`src/rtl/hdlc_rx_deframer.sv`:
```
// ============================================================================
// Module   : hdlc_rx_deframer
// Purpose  : Receive-side HDLC deframer. Samples the serial Rx line, hunts for
//            flags, deletes stuffed zeros, detects aborts and delivers
//            LSB-first data bytes plus per-frame status strobes to the Rx
//            buffer/register logic.
// Ports    :
//   i_clk               system clock, rising edge
//   i_rst_n             asynchronous, active-low reset
//   i_rx                serial line, one bit per enabled sample
//   i_rx_en             sample enable; 0 = all state holds
//   o_rx_data[7:0]      assembled byte, first-received bit = bit 0
//   o_rx_valid          one-cycle strobe, o_rx_data valid
//   o_rx_flag_detect    one-cycle strobe per flag seen
//   o_rx_abort_detect   one-cycle strobe, frame aborted
//   o_rx_valid_frame    level, data bits received in current frame
//   o_rx_eof            one-cycle strobe, good frame closed
//   o_rx_frame_error    one-cycle strobe, misaligned close or overflow
//   o_rx_byte_count     bytes delivered in current/last frame
// Params   :
//   MAX_BYTES           max data bytes per frame (FCS included), 1..255
// Revision : 1.0 - initial release
// ============================================================================

`default_nettype none

module hdlc_rx_deframer #(
  parameter int MAX_BYTES = 128
) (
  input  logic       i_clk,
  input  logic       i_rst_n,
  input  logic       i_rx,
  input  logic       i_rx_en,
  output logic [7:0] o_rx_data,
  output logic       o_rx_valid,
  output logic       o_rx_flag_detect,
  output logic       o_rx_abort_detect,
  output logic       o_rx_valid_frame,
  output logic       o_rx_eof,
  output logic       o_rx_frame_error,
  output logic [7:0] o_rx_byte_count
);

  localparam logic [0:0] c_st_idle  = 1'b0;
  localparam logic [0:0] c_st_frame = 1'b1;

  localparam logic [7:0] c_flag      = 8'h7E;
  localparam logic [7:0] c_max_bytes = 8'(MAX_BYTES);

  // --------------------------------------------------------------------------
  // State
  // --------------------------------------------------------------------------
  logic [0:0] r_state;
  logic [7:0] r_win;          // last 8 samples, r_win[7] is the oldest (exit bit)
  logic [7:0] r_mask;         // r_mask[i] = r_win[i] was sampled inside a frame
  logic [7:0] r_byte;         // byte under assembly, shifts in from the top
  logic [2:0] r_bit_cnt;
  logic [2:0] r_ones;         // run of accepted ones, for zero deletion
  logic [7:0] r_bytes;        // bytes delivered in the open frame

  logic [7:0] r_rx_data;
  logic       r_rx_valid;
  logic       r_flag_det;
  logic       r_abort_det;
  logic       r_valid_frame;
  logic       r_eof;
  logic       r_frame_err;
  logic [7:0] r_byte_count;

  // --------------------------------------------------------------------------
  // Next-state logic
  // --------------------------------------------------------------------------
  logic [7:0] w_win_n;
  logic       w_flag;
  logic       w_abort;
  logic       w_in_frame;

  logic       w_stage_en;
  logic       w_stage_bit;
  logic [7:0] w_byte_n;
  logic [2:0] w_bit_n;
  logic [2:0] w_ones_n;
  logic [7:0] w_bytes_p;      // byte counter after bit processing
  logic [7:0] w_bytes_n;      // byte counter after flag/abort handling
  logic [7:0] w_data_n;
  logic       w_done;
  logic       w_ovf;
  logic       w_accept;

  logic [0:0] w_state_n;
  logic [7:0] w_mask_n;
  logic       w_vf_n;
  logic       w_eof;
  logic       w_err;
  logic       w_abt;

  assign w_win_n    = {r_win[6:0], i_rx};
  assign w_flag     = (w_win_n == c_flag);
  // A flag has a zero in bit 0, so flag and abort are mutually exclusive.
  assign w_abort    = (w_win_n[6:0] == 7'h7F);
  assign w_in_frame = (r_state == c_st_frame);

  always_comb begin
    w_stage_en  = 1'b0;
    w_stage_bit = 1'b0;
    w_byte_n    = r_byte;
    w_bit_n     = r_bit_cnt;
    w_ones_n    = r_ones;
    w_bytes_p   = r_bytes;
    w_data_n    = r_rx_data;
    w_done      = 1'b0;
    w_ovf       = 1'b0;
    w_accept    = 1'b0;

    // Stage 0 processes the normal exit bit. Stage 1 runs only on an abort:
    // the bit just ahead of the seven ones (r_win[6]) is still real data and
    // would otherwise be lost with the window flush, so it is drained here.
    // This lets a byte whose last bit immediately precedes the abort still
    // be delivered. At most one of the two stages can complete a byte.
    for (int s = 0; s < 2; s++) begin
      if (s == 0) begin
        w_stage_en  = r_mask[7];
        w_stage_bit = r_win[7];
      end else begin
        w_stage_en  = w_abort && r_mask[6];
        w_stage_bit = r_win[6];
      end

      if (w_stage_en) begin
        if (!w_stage_bit && (w_ones_n == 3'd5)) begin
          // Stuffed zero after five ones: drop it.
          w_ones_n = 3'd0;
        end else begin
          w_accept = 1'b1;
          w_byte_n = {w_stage_bit, w_byte_n[7:1]};
          w_ones_n = w_stage_bit ? (w_ones_n + 3'd1) : 3'd0;
          if (w_bit_n == 3'd7) begin
            if (w_bytes_p < c_max_bytes) begin
              w_done    = 1'b1;
              w_data_n  = w_byte_n;
              w_bytes_p = w_bytes_p + 8'd1;
            end else begin
              w_ovf = 1'b1;
            end
          end
          w_bit_n = w_bit_n + 3'd1;
        end
      end
    end

    // Default: shift in the in-frame qualifier for the newest sample.
    w_state_n = r_state;
    w_mask_n  = {r_mask[6:0], w_in_frame};
    w_vf_n    = r_valid_frame | w_accept;
    w_bytes_n = w_bytes_p;
    w_eof     = 1'b0;
    w_err     = w_ovf;
    w_abt     = 1'b0;

    // Overflow: the completed byte is not delivered and the frame is dropped.
    if (w_ovf) begin
      w_state_n = c_st_idle;
      w_mask_n  = 8'd0;
      w_bit_n   = 3'd0;
      w_ones_n  = 3'd0;
      w_vf_n    = 1'b0;
    end

    if (w_flag) begin
      // Close evaluation sees the counters after this sample's exit bit, so
      // a byte finishing on the flag sample is counted before the decision.
      // An overflow on the same sample already reported the error.
      if (w_in_frame && !w_ovf) begin
        if (w_bit_n != 3'd0) begin
          w_err = 1'b1;
        end else if (w_bytes_p != 8'd0) begin
          w_eof = 1'b1;
        end
      end
      // The closing flag also opens the next frame (shared flags).
      w_state_n = c_st_frame;
      w_mask_n  = 8'd0;
      w_bit_n   = 3'd0;
      w_ones_n  = 3'd0;
      w_bytes_n = 8'd0;
      w_vf_n    = 1'b0;
    end else if (w_abort) begin
      // Only the first abort inside a frame reports; continued ones land in
      // IDLE and stay silent.
      w_abt     = w_in_frame;
      w_state_n = c_st_idle;
      w_mask_n  = 8'd0;
      w_bit_n   = 3'd0;
      w_ones_n  = 3'd0;
      w_bytes_n = 8'd0;
      w_vf_n    = 1'b0;
    end
  end

  // --------------------------------------------------------------------------
  // Registers
  // --------------------------------------------------------------------------
  always_ff @(posedge i_clk or negedge i_rst_n) begin
    if (!i_rst_n) begin
      r_state       <= c_st_idle;
      r_win         <= 8'd0;
      r_mask        <= 8'd0;
      r_byte        <= 8'd0;
      r_bit_cnt     <= 3'd0;
      r_ones        <= 3'd0;
      r_bytes       <= 8'd0;
      r_rx_data     <= 8'd0;
      r_rx_valid    <= 1'b0;
      r_flag_det    <= 1'b0;
      r_abort_det   <= 1'b0;
      r_valid_frame <= 1'b0;
      r_eof         <= 1'b0;
      r_frame_err   <= 1'b0;
      r_byte_count  <= 8'd0;
    end else begin
      // Strobes last exactly one cycle, even when the enable drops.
      r_rx_valid  <= 1'b0;
      r_flag_det  <= 1'b0;
      r_abort_det <= 1'b0;
      r_eof       <= 1'b0;
      r_frame_err <= 1'b0;

      if (i_rx_en) begin
        r_state       <= w_state_n;
        r_win         <= w_win_n;
        r_mask        <= w_mask_n;
        r_byte        <= w_byte_n;
        r_bit_cnt     <= w_bit_n;
        r_ones        <= w_ones_n;
        r_bytes       <= w_bytes_n;
        r_valid_frame <= w_vf_n;
        r_rx_data     <= w_data_n;
        r_rx_valid    <= w_done;
        r_flag_det    <= w_flag;
        r_abort_det   <= w_abt;
        r_eof         <= w_eof;
        r_frame_err   <= w_err;
        // The visible count holds its final value across the close and
        // restarts at 1 with the next frame's first byte.
        if (w_done) begin
          r_byte_count <= w_bytes_p;
        end
      end
    end
  end

  assign o_rx_data         = r_rx_data;
  assign o_rx_valid        = r_rx_valid;
  assign o_rx_flag_detect  = r_flag_det;
  assign o_rx_abort_detect = r_abort_det;
  assign o_rx_valid_frame  = r_valid_frame;
  assign o_rx_eof          = r_eof;
  assign o_rx_frame_error  = r_frame_err;
  assign o_rx_byte_count   = r_byte_count;

endmodule

`default_nettype wire

```
`config.mk`:
```
export PLATFORM = asap7
export DESIGN_NAME = hdlc_rx_deframer
export DESIGN_NICKNAME = d
export VERILOG_FILES = /design/src/rtl/hdlc_rx_deframer.sv
export SDC_FILE = /design/constraint.sdc
export NUM_CORES = 1
export LEC_CHECK = 0
export BUFFER_PORTS_ARGS = -buffer_cell BUFx3_ASAP7_75t_R
export CORE_MARGIN = 2
export CORE_UTILIZATION = 60
export CORNER = WC
export CTS_BUF_LIST = BUFx4_ASAP7_75t_R BUFx8_ASAP7_75t_R
export DETAILED_ROUTE_END_ITERATION = 8
export GPL_ROUTABILITY_DRIVEN = 0
export PLACE_DENSITY = 0.81
export SLEW_MARGIN = 20
export SYNTH_ARGS = -nofsm -noshare
export SYNTH_HDL_FRONTEND = slang
export SYNTH_SLANG_ARGS = --single-unit
```
`constraint.sdc`:
```
# times in ps, capacitances in fF
create_clock -name i_clk -period 760 [get_ports i_clk]
set_input_delay 152 -clock i_clk [delete_from_list [all_inputs] [get_ports i_clk]]
set_output_delay 152 -clock i_clk [all_outputs]
set_load 10 [all_outputs]
```
==> metrics.md, run 1 <==
| Metric | Value |
|---|---|
| Syn avg cell area | `0.148 um2` |
| Synth Instances | `323` |
| Die area | `167 um2` |
| Vias post-DR | `3,179` |
| CP Launch Type | `flip-flop` |
| Worst-skew pair later-pin latency | `90 ps` |
| Most frequent cells in the layout | `60 x DFFASRHQNx1, 60 x TIEHIx1, 45 x INVx1, 25 x BUFx3, 24 x AO21x1` |
| Pin count of the biggest net entering global routing | `40` |
| Share of cells above drive strength 1 | `0.267` |
| Count of cell types in the netlist | `33` |
| P per Cell Area | `3030 nW/um2` |
| Synth Flop Type | `DFFASRHQNx1` |
| Critical Path RT | `818 ps` |
| Clock Path Buffers | `2` |
| Die W | `12.9 um` |
| Fin worst setup slack | `116 ps` |
| Worst VDD drop | `0.905 mV` |
| H-tree Lvls | `3` |
| Worst min path class | `in -> async` |
| Initial Util | `0.627` |
| Final Cycle Share | `0.847` |
| Max Slew Vio Count | `0` |
| Antenna Violating Nets Remaining | `0` |
| Ys Warns | `1` |
| Final Cell Area | `54.9 um2` |
| Clk sink count | `60` |
| Fin crit period | `644 ps` |
| Post-route DRC | `0` |
| WL/cell | `1.72 um` |
| Lkg Pwr | `569 nW` |
| IO Pins | `26` |
| Worst setup EP type | `flip-flop` |
| Fin. Hold Viols | `0` |
| HPWL Detailed | `604 um` |
| Root Buffer | `BUFx4` |
| Slew @ Worst Pin | `173 ps` |
| Pre-CTS WS | `128 ps` |
| Synth top area share | `0.474` |
| Worst clock skew | `6.34 ps` |
| Post-cts hold buffer count | `0` |
| Status | `finished clean` |
| CTS resizes | `0` |
| WP data arrival | `702 ps` |
| Headroom to the max-slew limit | `0.458` |
| Core footprint | `76.5 um2` |
| Post-synthesis register bit count | `60` |
| Rows | `32` |
| Die H | `12.9 um` |
| CTS tree | `built` |
| CP Cell Sequence | `INVx1 > OR4x1 > NAND2x1 > OR3x1 > XNOR2x2 > OR5x2 > AND3x1 > AOI21x1` |
| Global-route usage over all layers | `0.0623` |
| # setup viols final | `0` |
| Post-CTS Setup Bufs | `0` |
| Total grt overflow | `0` |
| Critical path buffers and inverters | `1` |
| I/O Buffers | `25` |
| Initial DRC Count | `139` |
| F_max | `1550 MHz` |
| Critical path class | `reg -> reg` |
| Ys async rst share | `1.00` |
| Reg2reg setup slack | `116 ps` |
| Final nets | `408` |
| Final TNS setup | `0 ps` |
| MaxCap Viol Count | `0` |
| Post-synth top area cell | `DFFASRHQNx1` |
| Vias in the first global route | `2,899` |
| Worst path slowest cell | `OR3x1` |
| Max stage delay on crit path | `104 ps` |
| Placed inst area | `53.4 um2` |
| Via/cell ratio | `6.72` |
| Top cells by area, synth | `DFFASRHQNx1 47%, AO21x1 4.4%, OAI22x1 4.3%` |
| First-pass GRT wire length | `1380 um` |
| Post-synthesis sequential area ratio | `0.474` |
| DRT Wirelength | `814 um` |
| Synth Cell Area | `48.0 um2` |
| CP Max Fanout | `13` |
| Inserted Diodes | `0` |
| CTS buffer count | `9` |
| Worst-path clk slew | `34 ps` |
| RSZ-0062 raised after global routing | `false` |
| Largest delay share family, worst path | `simple AND/OR/NAND/NOR gates` |
| Filler cell count | `404` |
| Hold slack | `82.0 ps` |
| TritonRoute pass-1 iters | `3` |
| Layout area overhead | `14.6%` |
where the power goes:
| group | switching [mW] | internal, mW |
|---|---|---|
| Clock | 0.0300 | 0.0206 |
| Sequential | 0.0125 | 0.0656 |
| Combinational | 0.0193 | 0.0178 |
| Total | 0.0617 | 0.104 |
metal layers:
layer  GRT usage  part of all wire  wire, um  vias to the layer above
M7             0                 0         0                        -
M6             0                 0         0                        0
M5        0.0193             0.020        16                        0
M4        0.0205              0.10        83                       12
M3         0.121              0.49       401                      135
M2         0.144              0.38       313                     1822
M1             -                 -         -                     1210
cells in the mapped netlist, drive strengths merged, types with 5 or more instances:
cell       instances
DFFASRHQN         60
INV               46
AO21              24
BUF               18
AOI21             16
OR2               15
AND2              14
OAI22             14
NAND2             13
OA21              13
AO22              12
NOR2              12
XNOR2              9
OA211              8
OR3                8
AND3               7
OR4                7
AOI22              6
AO32               5
path summary, 6_finish.rpt:
path | start | endpoint | cells past startpoint
min in group i_clk | o_rx_data[3] | o_rx_data[3] | 1
min reg2reg | o_rx_data[3] | o_rx_data[3] | 1
max reg2reg | r_ones[1] | o_rx_byte_count[7] | 8
max in group asynchronous | i_rst_n | r_byte[6] | 2
min | i_rst_n | o_rx_byte_count[2] | 1
max | r_ones[1] | o_rx_byte_count[7] | 8
cell families (layout without fill, tap and decap cells):
family / Yosys count / in the layout / share of synthesized area
simple gates: 82 / 82 / 0.158
flops: 60 / 60 / 0.474
xor+xnor: 10 / 10 / 0.0334
fa+ha+maj: 1 / 1 / 0.00274
compound gates: 105 / 105 / 0.258
buf+inv: 64 / 91 / 0.0733
other cells: 1 / 60 / 0.000912
flip-flops by register name (all words and copies together) (netlist names), 3 cells and up:
register         count
o_rx_byte_count      8
r_byte               7
r_mask               8
r_ones               3
o_rx_data            8
r_bit_cnt            3
r_win                8
r_bytes              8
stage by stage:
step | power [mW] | instances | utilization
2_1_floorplan | 0.111 | 382 | -
3_3_place_gp | 0.116 | 457 | 0.698
3_5_place_dp | 0.117 | 457 | 0.698
4_1_cts | 0.166 | 473 | 0.718
5_1_grt | 0.172 | 473 | 0.718
6_report | 0.166 | 473 | 0.718
worst reg2reg max path, delay by kind of cell (launching register included):
kind                      cells  stage delay [ps]
and+or+nand+nor               5              373
DFF                           1              103
buffers and inverters         1               40
xor gates and xnor gates      1               78
AOI/OAI and AO/OA             1               18
final cells by class:
class,instances,area [um2],share of cell area
flip-flops and latches,60,22.7,0.414
clock buffers,9,0.919,0.0167
well taps,64,1.87,0.0340
tie cells,60,2.62,0.0478
inverters,46,2.03,0.0369
multi-input cells,198,21.7,0.394
clock inverters,7,0.627,0.0114
repair buffers,29,2.48,0.0451
(Power assumes the default switching activity.)
==> run 2, diff against run 1 <==
==> constraint.sdc (replaced) <==
# times in ps, capacitances in fF
create_clock -name i_clk -period 600 [get_ports i_clk]
set_input_delay 120 -clock i_clk [delete_from_list [all_inputs] [get_ports i_clk]]
set_output_delay 120 -clock i_clk [all_outputs]
set_load 10 [all_outputs]
==> run 2 against run 1 <==
Effect of this change:
- via count increased by 2.6%
- clock power increased by 26%
- largest power group unchanged
- setup slack got worse by 97 ps
- critical path type unchanged
- routed wire length increased by 2.1%
- hold slack got worse by 23 ps
==> metrics.md, run 2 (synthesis gave the netlist of run 1 again) <==
| Metric | Value |
|---|---|
| Final nets | `426 (+4.4%)` |
| Vias post-DR | `3,262 (+2.6%)` |
| # setup viols final | `0 (unchanged)` |
| RSZ-0062 raised after global routing | `false` |
| Top Layer Used | `M5` |
| Max Slew Vio Count | `0 (unchanged)` |
| Headroom to the max-slew limit | `0.298 (-0.160)` |
| Final TNS setup | `0 ps (unchanged)` |
| Reg2reg setup slack | `19 ps (-97 ps)` |
| Clock Path Buffers | `2 (unchanged)` |
| Filler cell count | `387 (-4.2%)` |
| Root Buffer | `BUFx4` |
| CP Max Fanout | `10 (-3)` |
| Placed cell count | `475 (+3.9%)` |
| Combinational share of power | `0.248 (+0.023)` |
| Post-route DRC | `0 (unchanged)` |
| Max stage delay on crit path | `99 ps (-5 ps)` |
| Rows | `32 (unchanged)` |
| WP data arrival | `664 ps (-38 ps)` |
| Global-route usage over all layers | `0.0641 (+0.00183)` |
| WL/cell | `1.70 um (-1.5%)` |
| Largest delay share family, worst path | `simple AND/OR/NAND/NOR gates` |
| Reg power frac | `0.454 (-0.016)` |
| Slew @ Worst Pin | `225 ps (+51.1 ps)` |
| Worst-skew pair later-pin latency | `89 ps (-2 ps)` |
| Antenna Violating Nets Remaining | `0 (unchanged)` |
| Fin worst setup slack | `18.9 ps (-97.1 ps)` |
| Critical path buffers and inverters | `1 (unchanged)` |
| Status | `finished clean` |
| Die W | `12.9 um (unchanged)` |
| Worst min path class | `in -> reg` |
| DR WL M3 | `393 um (-2.0%)` |
| Die area | `167 um2 (unchanged)` |
| Placed inst area | `54.7 um2 (+2.5%)` |
| Worst VDD drop | `1.01 mV (+12%)` |
| Worst setup EP type | `flip-flop` |
| Hold path depth | `2` |
| Layout area overhead | `17.4%` |
| CTS buffer count | `9 (unchanged)` |
| Fin. Hold Viols | `0 (unchanged)` |
| Initial Util | `0.627 (unchanged)` |
| Switch Pwr | `0.0716 mW (+16%)` |
| Internal power | `0.142 mW (+36%)` |
| Hold Path Origin | `i_rx` |
| Pre-CTS WS | `9.30 ps (-119 ps)` |
| Initial DRC Count | `121 (-13%)` |
| CP Cell Sequence | `OR4x1 > OR2x2 > OR3x2 > OR4x2 > BUFx3 > AOI211x1 > XNOR2x2 > AND2x2 > AO21x1` |
| Lkg Pwr | `595 nW (+4.6%)` |
| Worst clock skew | `6.40 ps (+0.0633 ps)` |
| Inserted Diodes | `0 (unchanged)` |
| F_max | `1720 MHz (+11%)` |
| H-tree Lvls | `3 (unchanged)` |
| Routed wl M4 | `99 um (+19%)` |
| Worst reg2reg endpoint | `o_rx_byte_count[2]` |
| Total grt overflow | `0 (unchanged)` |
| Final Cell Area | `56.3 um2 (+2.4%)` |
| TritonRoute pass-1 iters | `4 (+1)` |
| Post-CTS Setup Bufs | `0 (unchanged)` |
| Fin crit period | `581 ps (-62.9 ps)` |
| Reg2Reg Depth | `9 (+1)` |
| DRT M2 WL | `321 um (+2.6%)` |
| Worst-path clk slew | `30 ps (-4 ps)` |
| Share of cells above drive strength 1 | `0.300 (+0.0340)` |
| Via/cell ratio | `6.66 (-0.95%)` |
| Vias in the first global route | `3,026 (+4.4%)` |
| I/O Buffers | `25 (unchanged)` |
| Most frequent cells in the layout | `60 x DFFASRHQNx1, 60 x TIEHIx1, 45 x INVx1, 26 x BUFx3, 23 x AO21x1` |
| FF-to-FF Start | `r_win[4]` |
| MaxCap Viol Count | `0 (unchanged)` |
| Critical Path RT | `683 ps (-135 ps)` |
| Critical path class | `reg -> reg` |
| Pin count of the biggest net entering global routing | `51 (+28%)` |
| Switching share of total power | `0.335 (-0.0362)` |
| Final Cycle Share | `0.969 (+0.121)` |
| Final cell count without fillers | `490 (+3.6%)` |
| DRT Wirelength | `831 um (+2.1%)` |
| Die H | `12.9 um (unchanged)` |
| IO Pins | `26 (unchanged)` |
| Worst path slowest cell | `DFFASRHQNx1` |
| Endpoint, Worst Hold | `o_rx_abort_detect` |
| P per Cell Area | `3800 nW/um2 (+26%)` |
| First-pass GRT wire length | `1410 um (+2.0%)` |
| Clock power frac | `0.298 (-0.006)` |
| Clk sink count | `60 (unchanged)` |
| CP Launch Type | `flip-flop` |
| HPWL Detailed | `623 um (+3.0%)` |
| Core footprint | `76.5 um2 (unchanged)` |
| CTS tree | `built` |
[run 2: cell types whose count changed in the layout (fill, tap and decap cells not counted), sizes merged]
cell	before	now
BUF	38	60
INV	53	48
[run 2: layout make-up]
cell class | count | area [um2] | share of cell area
Clock buffer | 13 | 1.40 | 0.0249
Clock inverter | 2 | 0.131 | 0.00233
Inverter | 46 | 2.03 | 0.0360
Multi-Input combinational cell | 198 | 21.7 | 0.385
Sequential cell | 60 | 22.7 | 0.404
Tap cell | 64 | 1.87 | 0.0332
Tie cell | 60 | 2.62 | 0.0466
Timing Repair Buffer | 47 | 3.81 | 0.0676
[run 2: what timing repair did]
action | CTS | global route
hold buffers | 0 | 0
gates resized for setup | 0 | 2
setup endpoints to repair | 0 | 12
[run 2: per-layer routing]
layer / GRT usage / vias up
M1: - / 1245
M3: 0.122 / 187
M7: 0 / -
M2: 0.150 / 1813
M6: 0 / 0
M4: 0.0219 / 17
M5: 0.0207 / 0
[run 2: how the worst max path moves through the flow]
stage / startpoint / to / cells after the start
final: r_win[4] / o_rx_byte_count[2] / 9
after global routing: r_win[4] / o_rx_eof / 9
after CTS: r_win[4] / o_rx_byte_count[3] / 8
after detailed placement: r_win[4] / o_rx_byte_count[3] / 8
after global placement: r_win[4] / o_rx_byte_count[3] / 8
after floorplan: r_win[3] / o_rx_data[4] / 9
[run 2: per-stage QoR]
stage	power (mW)	hold WS, ps	util
final	0.214	59.2	0.736
after global placement	0.150	83.1	0.715
after detailed placement	0.151	83.0	0.715
after CTS	0.214	57.2	0.735
after global routing	0.221	53.8	0.736
after floorplan	0.140	79.4	-
[run 2: power groups by stage]
stage,Clock [mW],Sequential [mW],Combinational (mW)
2_1_floorplan,0,0.0967,0.0436
3_3_place_gp,0,0.0983,0.0518
3_5_place_dp,0,0.0986,0.0523
4_1_cts,0.0642,0.0969,0.0526
5_1_grt,0.0676,0.0978,0.0556
6_report,0.0638,0.0971,0.0529
==> run 3, diff against run 2 <==
--- a/config.mk
+++ b/config.mk
@@ -6,7 +6,7 @@
 export NUM_CORES = 1
 export LEC_CHECK = 0
 export BUFFER_PORTS_ARGS = -buffer_cell BUFx3_ASAP7_75t_R
-export CORE_MARGIN = 2
+export CORE_MARGIN = 1
 export CORE_UTILIZATION = 60
 export CORNER = WC
 export CTS_BUF_LIST = BUFx4_ASAP7_75t_R BUFx8_ASAP7_75t_R
==> run 3 against run 2 <==
Effect of this change:
- cell count unchanged
- clock-buffer cell count down 3
- clock power is 2% higher
- power barely moved
- sequential cell count did not move
- critical path depth stayed put
- utilization fell by 0.50 points
- sequential power barely moved
- design area about the same
- critical endpoint is now o_rx_byte_count[4]
- largest cell class unchanged
==> metrics.md, run 3 (synthesis gave the netlist of run 1 again) <==
| Metric | Value |
|---|---|
| IO Pins | `26 (unchanged)` |
| Via/cell ratio | `6.65 (-0.15%)` |
| # setup viols final | `0 (unchanged)` |
| CP Launch Type | `flip-flop` |
| RSZ-0062 raised after global routing | `false` |
| Critical path class | `reg -> reg` |
| Initial Util | `0.623 (-0.00379)` |
| Worst reg2reg endpoint | `o_rx_byte_count[4]` |
| H-tree Lvls | `3 (unchanged)` |
| HPWL Detailed | `601 um (-3.5%)` |
| Worst-path clk slew | `33 ps (+3 ps)` |
| CTS buffer count | `9 (unchanged)` |
| Post-route DRC | `0 (unchanged)` |
| Final nets | `425 (-0.23%)` |
| Total grt overflow | `0 (unchanged)` |
| Worst VDD drop | `1.05 mV (+3.1%)` |
| DRT Wirelength | `812 um (-2.3%)` |
| Placed inst area | `54.6 um2 (-0.16%)` |
| Antenna Violating Nets Remaining | `0 (unchanged)` |
| Status | `finished clean` |
| Routed wl M4 | `82 um (-17%)` |
| Hold path depth | `2 (unchanged)` |
| DR WL M3 | `411 um (+4.6%)` |
| Reg2Reg Depth | `9 (unchanged)` |
| CTS tree | `built` |
| Rows | `32 (unchanged)` |
| Pin count of the biggest net entering global routing | `50 (-2.0%)` |
| Hold Path Origin | `i_rx` |
| Fin. Hold Viols | `0 (unchanged)` |
| WP data arrival | `660 ps (-4 ps)` |
| Critical Path RT | `682 ps (about the same)` |
| Headroom to the max-slew limit | `0.315 (+0.0168)` |
| Reg2reg setup slack | `22 ps (+3 ps)` |
| Clk sink count | `60 (unchanged)` |
| Clock Path Buffers | `2 (unchanged)` |
| Die H | `10.9 um (-15%)` |
| Endpoint, Worst Hold | `o_rx_abort_detect` |
| Fin crit period | `578 ps (-2.74 ps)` |
| Worst clock skew | `5.65 ps (-0.749 ps)` |
| TritonRoute pass-1 iters | `3 (-1)` |
| Root Buffer | `BUFx4` |
| CP Max Fanout | `8 (-2)` |
| Global-route usage over all layers | `0.0864 (+0.0223)` |
| WL/cell | `1.66 um (-2.3%)` |
| Vias in the first global route | `2,926 (-3.3%)` |
| Vias post-DR | `3,257 (-0.15%)` |
| Initial DRC Count | `52 (-57%)` |
| Inserted Diodes | `0 (unchanged)` |
| Worst min path class | `in -> reg` |
| F_max | `1730 MHz (+0.47%)` |
| Lkg Pwr | `594 nW (-0.14%)` |
| Core footprint | `77.0 um2 (+0.61%)` |
| Die area | `120 um2 (-29%)` |
| Hold slack | `56.6 ps (-2.63 ps)` |
| Final core utilization | `0.730 (-0.00503)` |
| Die W | `10.9 um (-15%)` |
| Final Cycle Share | `0.964 (-0.00457)` |
| DRT M2 WL | `302 um (-5.9%)` |
| First-pass GRT wire length | `1360 um (-3.3%)` |
| P per Cell Area | `3800 nW/um2 (about the same)` |
| Final TNS setup | `0 ps (unchanged)` |
| Share of cells above drive strength 1 | `0.300 (unchanged)` |
| I/O Buffers | `25 (unchanged)` |
| Most frequent cells in the layout | `60 x DFFASRHQNx1, 60 x TIEHIx1, 44 x INVx1, 25 x BUFx3, 24 x AO21x1` |
| FF-to-FF Start | `r_win[4]` |
| MaxCap Viol Count | `0 (unchanged)` |
| Layout area overhead | `17.3% (about the same)` |
| Worst-skew pair later-pin latency | `89 ps (about the same)` |
| Slew @ Worst Pin | `219 ps (-5.37 ps)` |
| Max Slew Vio Count | `0 (unchanged)` |
| Worst setup EP type | `flip-flop` |
| Final Cell Area | `56.2 um2 (about the same)` |
-- run 3: cell count changes in the layout (fill, tap and decap cells not counted) --
cell	change
BUFx4	-3
INVx4	+2
AO21x1	+1
AO21x2	-1
BUFx3	-1
INVx1	-1
INVx2	+1
INVx3	+1
INVx5	+1
-- run 3: report_power, final --
part | switching, mW | internal, mW | leakage (nW)
logic | 0.0266 | 0.0247 | 430
clock network | 0.0361 | 0.0288 | 25.2
registers | 0.0139 | 0.0831 | 138
total | 0.0766 | 0.137 | 594
-- run 3: metrics by stage --
| step | setup slack (ps) | power (mW) | cells |
|---|---|---|---|
| global route | 7.11 | 0.221 | 490 |
| detailed placement | 17.4 | 0.150 | 474 |
| finish | 21.6 | 0.214 | 490 |
| floorplan | 20.2 | 0.140 | 382 |
| CTS | 11.9 | 0.214 | 490 |
| global placement | 25.9 | 0.149 | 474 |
-- run 3: metal layers --
metal  vias up  part of all wire  GRT usage
M1        1244                 -          -
M2        1794              0.37      0.204
M3         202              0.51      0.172
M4          17              0.10     0.0203
M5           0             0.018     0.0276
M6           0                 0          0
M7           -                 0          0
-- run 3: area by class of cell --
class                           instances  area (um2)
Timing Repair Buffer                   46        3.72
Fill cell                             420        20.7
Multi-Input combinational cell        198        21.7
Tie cell                               60        2.62
Inverter                               46        2.06
Tap cell                               64        1.87
Clock inverter                          6       0.467
Sequential cell                        60        22.7
Clock buffer                           10        1.09
-- run 3: what timing repair did --
| item | 4_1_cts | 5_1_grt |
|---|---|---|
| setup buffers | 0 | 0 |
| gates resized for setup | 0 | 3 |
| hold buffers | 0 | 0 |
| setup endpoints to repair | 0 | 12 |
-- run 3: worst max-delay path, cell delays in order (launching register included) --
cell and delay, ps:
DFFASRHQNx1 98, OR4x1 71, OR2x2 44, OR3x2 57, OR4x2 85, BUFx2 50
AOI211x1 28, XNOR2x2 69, AND2x2 33, AO21x1 33
-- run 3: worst max-delay path by stage --
stage	start	to	slack, ps	depth (start not counted)
final	r_win[4]	o_rx_byte_count[4]	22	9
after global routing	r_win[4]	o_rx_byte_count[4]	7	9
after CTS	r_win[4]	o_rx_byte_count[4]	12	8
after detailed placement	r_win[4]	o_rx_byte_count[4]	17	8
after global placement	r_win[4]	o_rx_byte_count[4]	26	8
after floorplan	r_win[3]	o_rx_data[4]	20	9
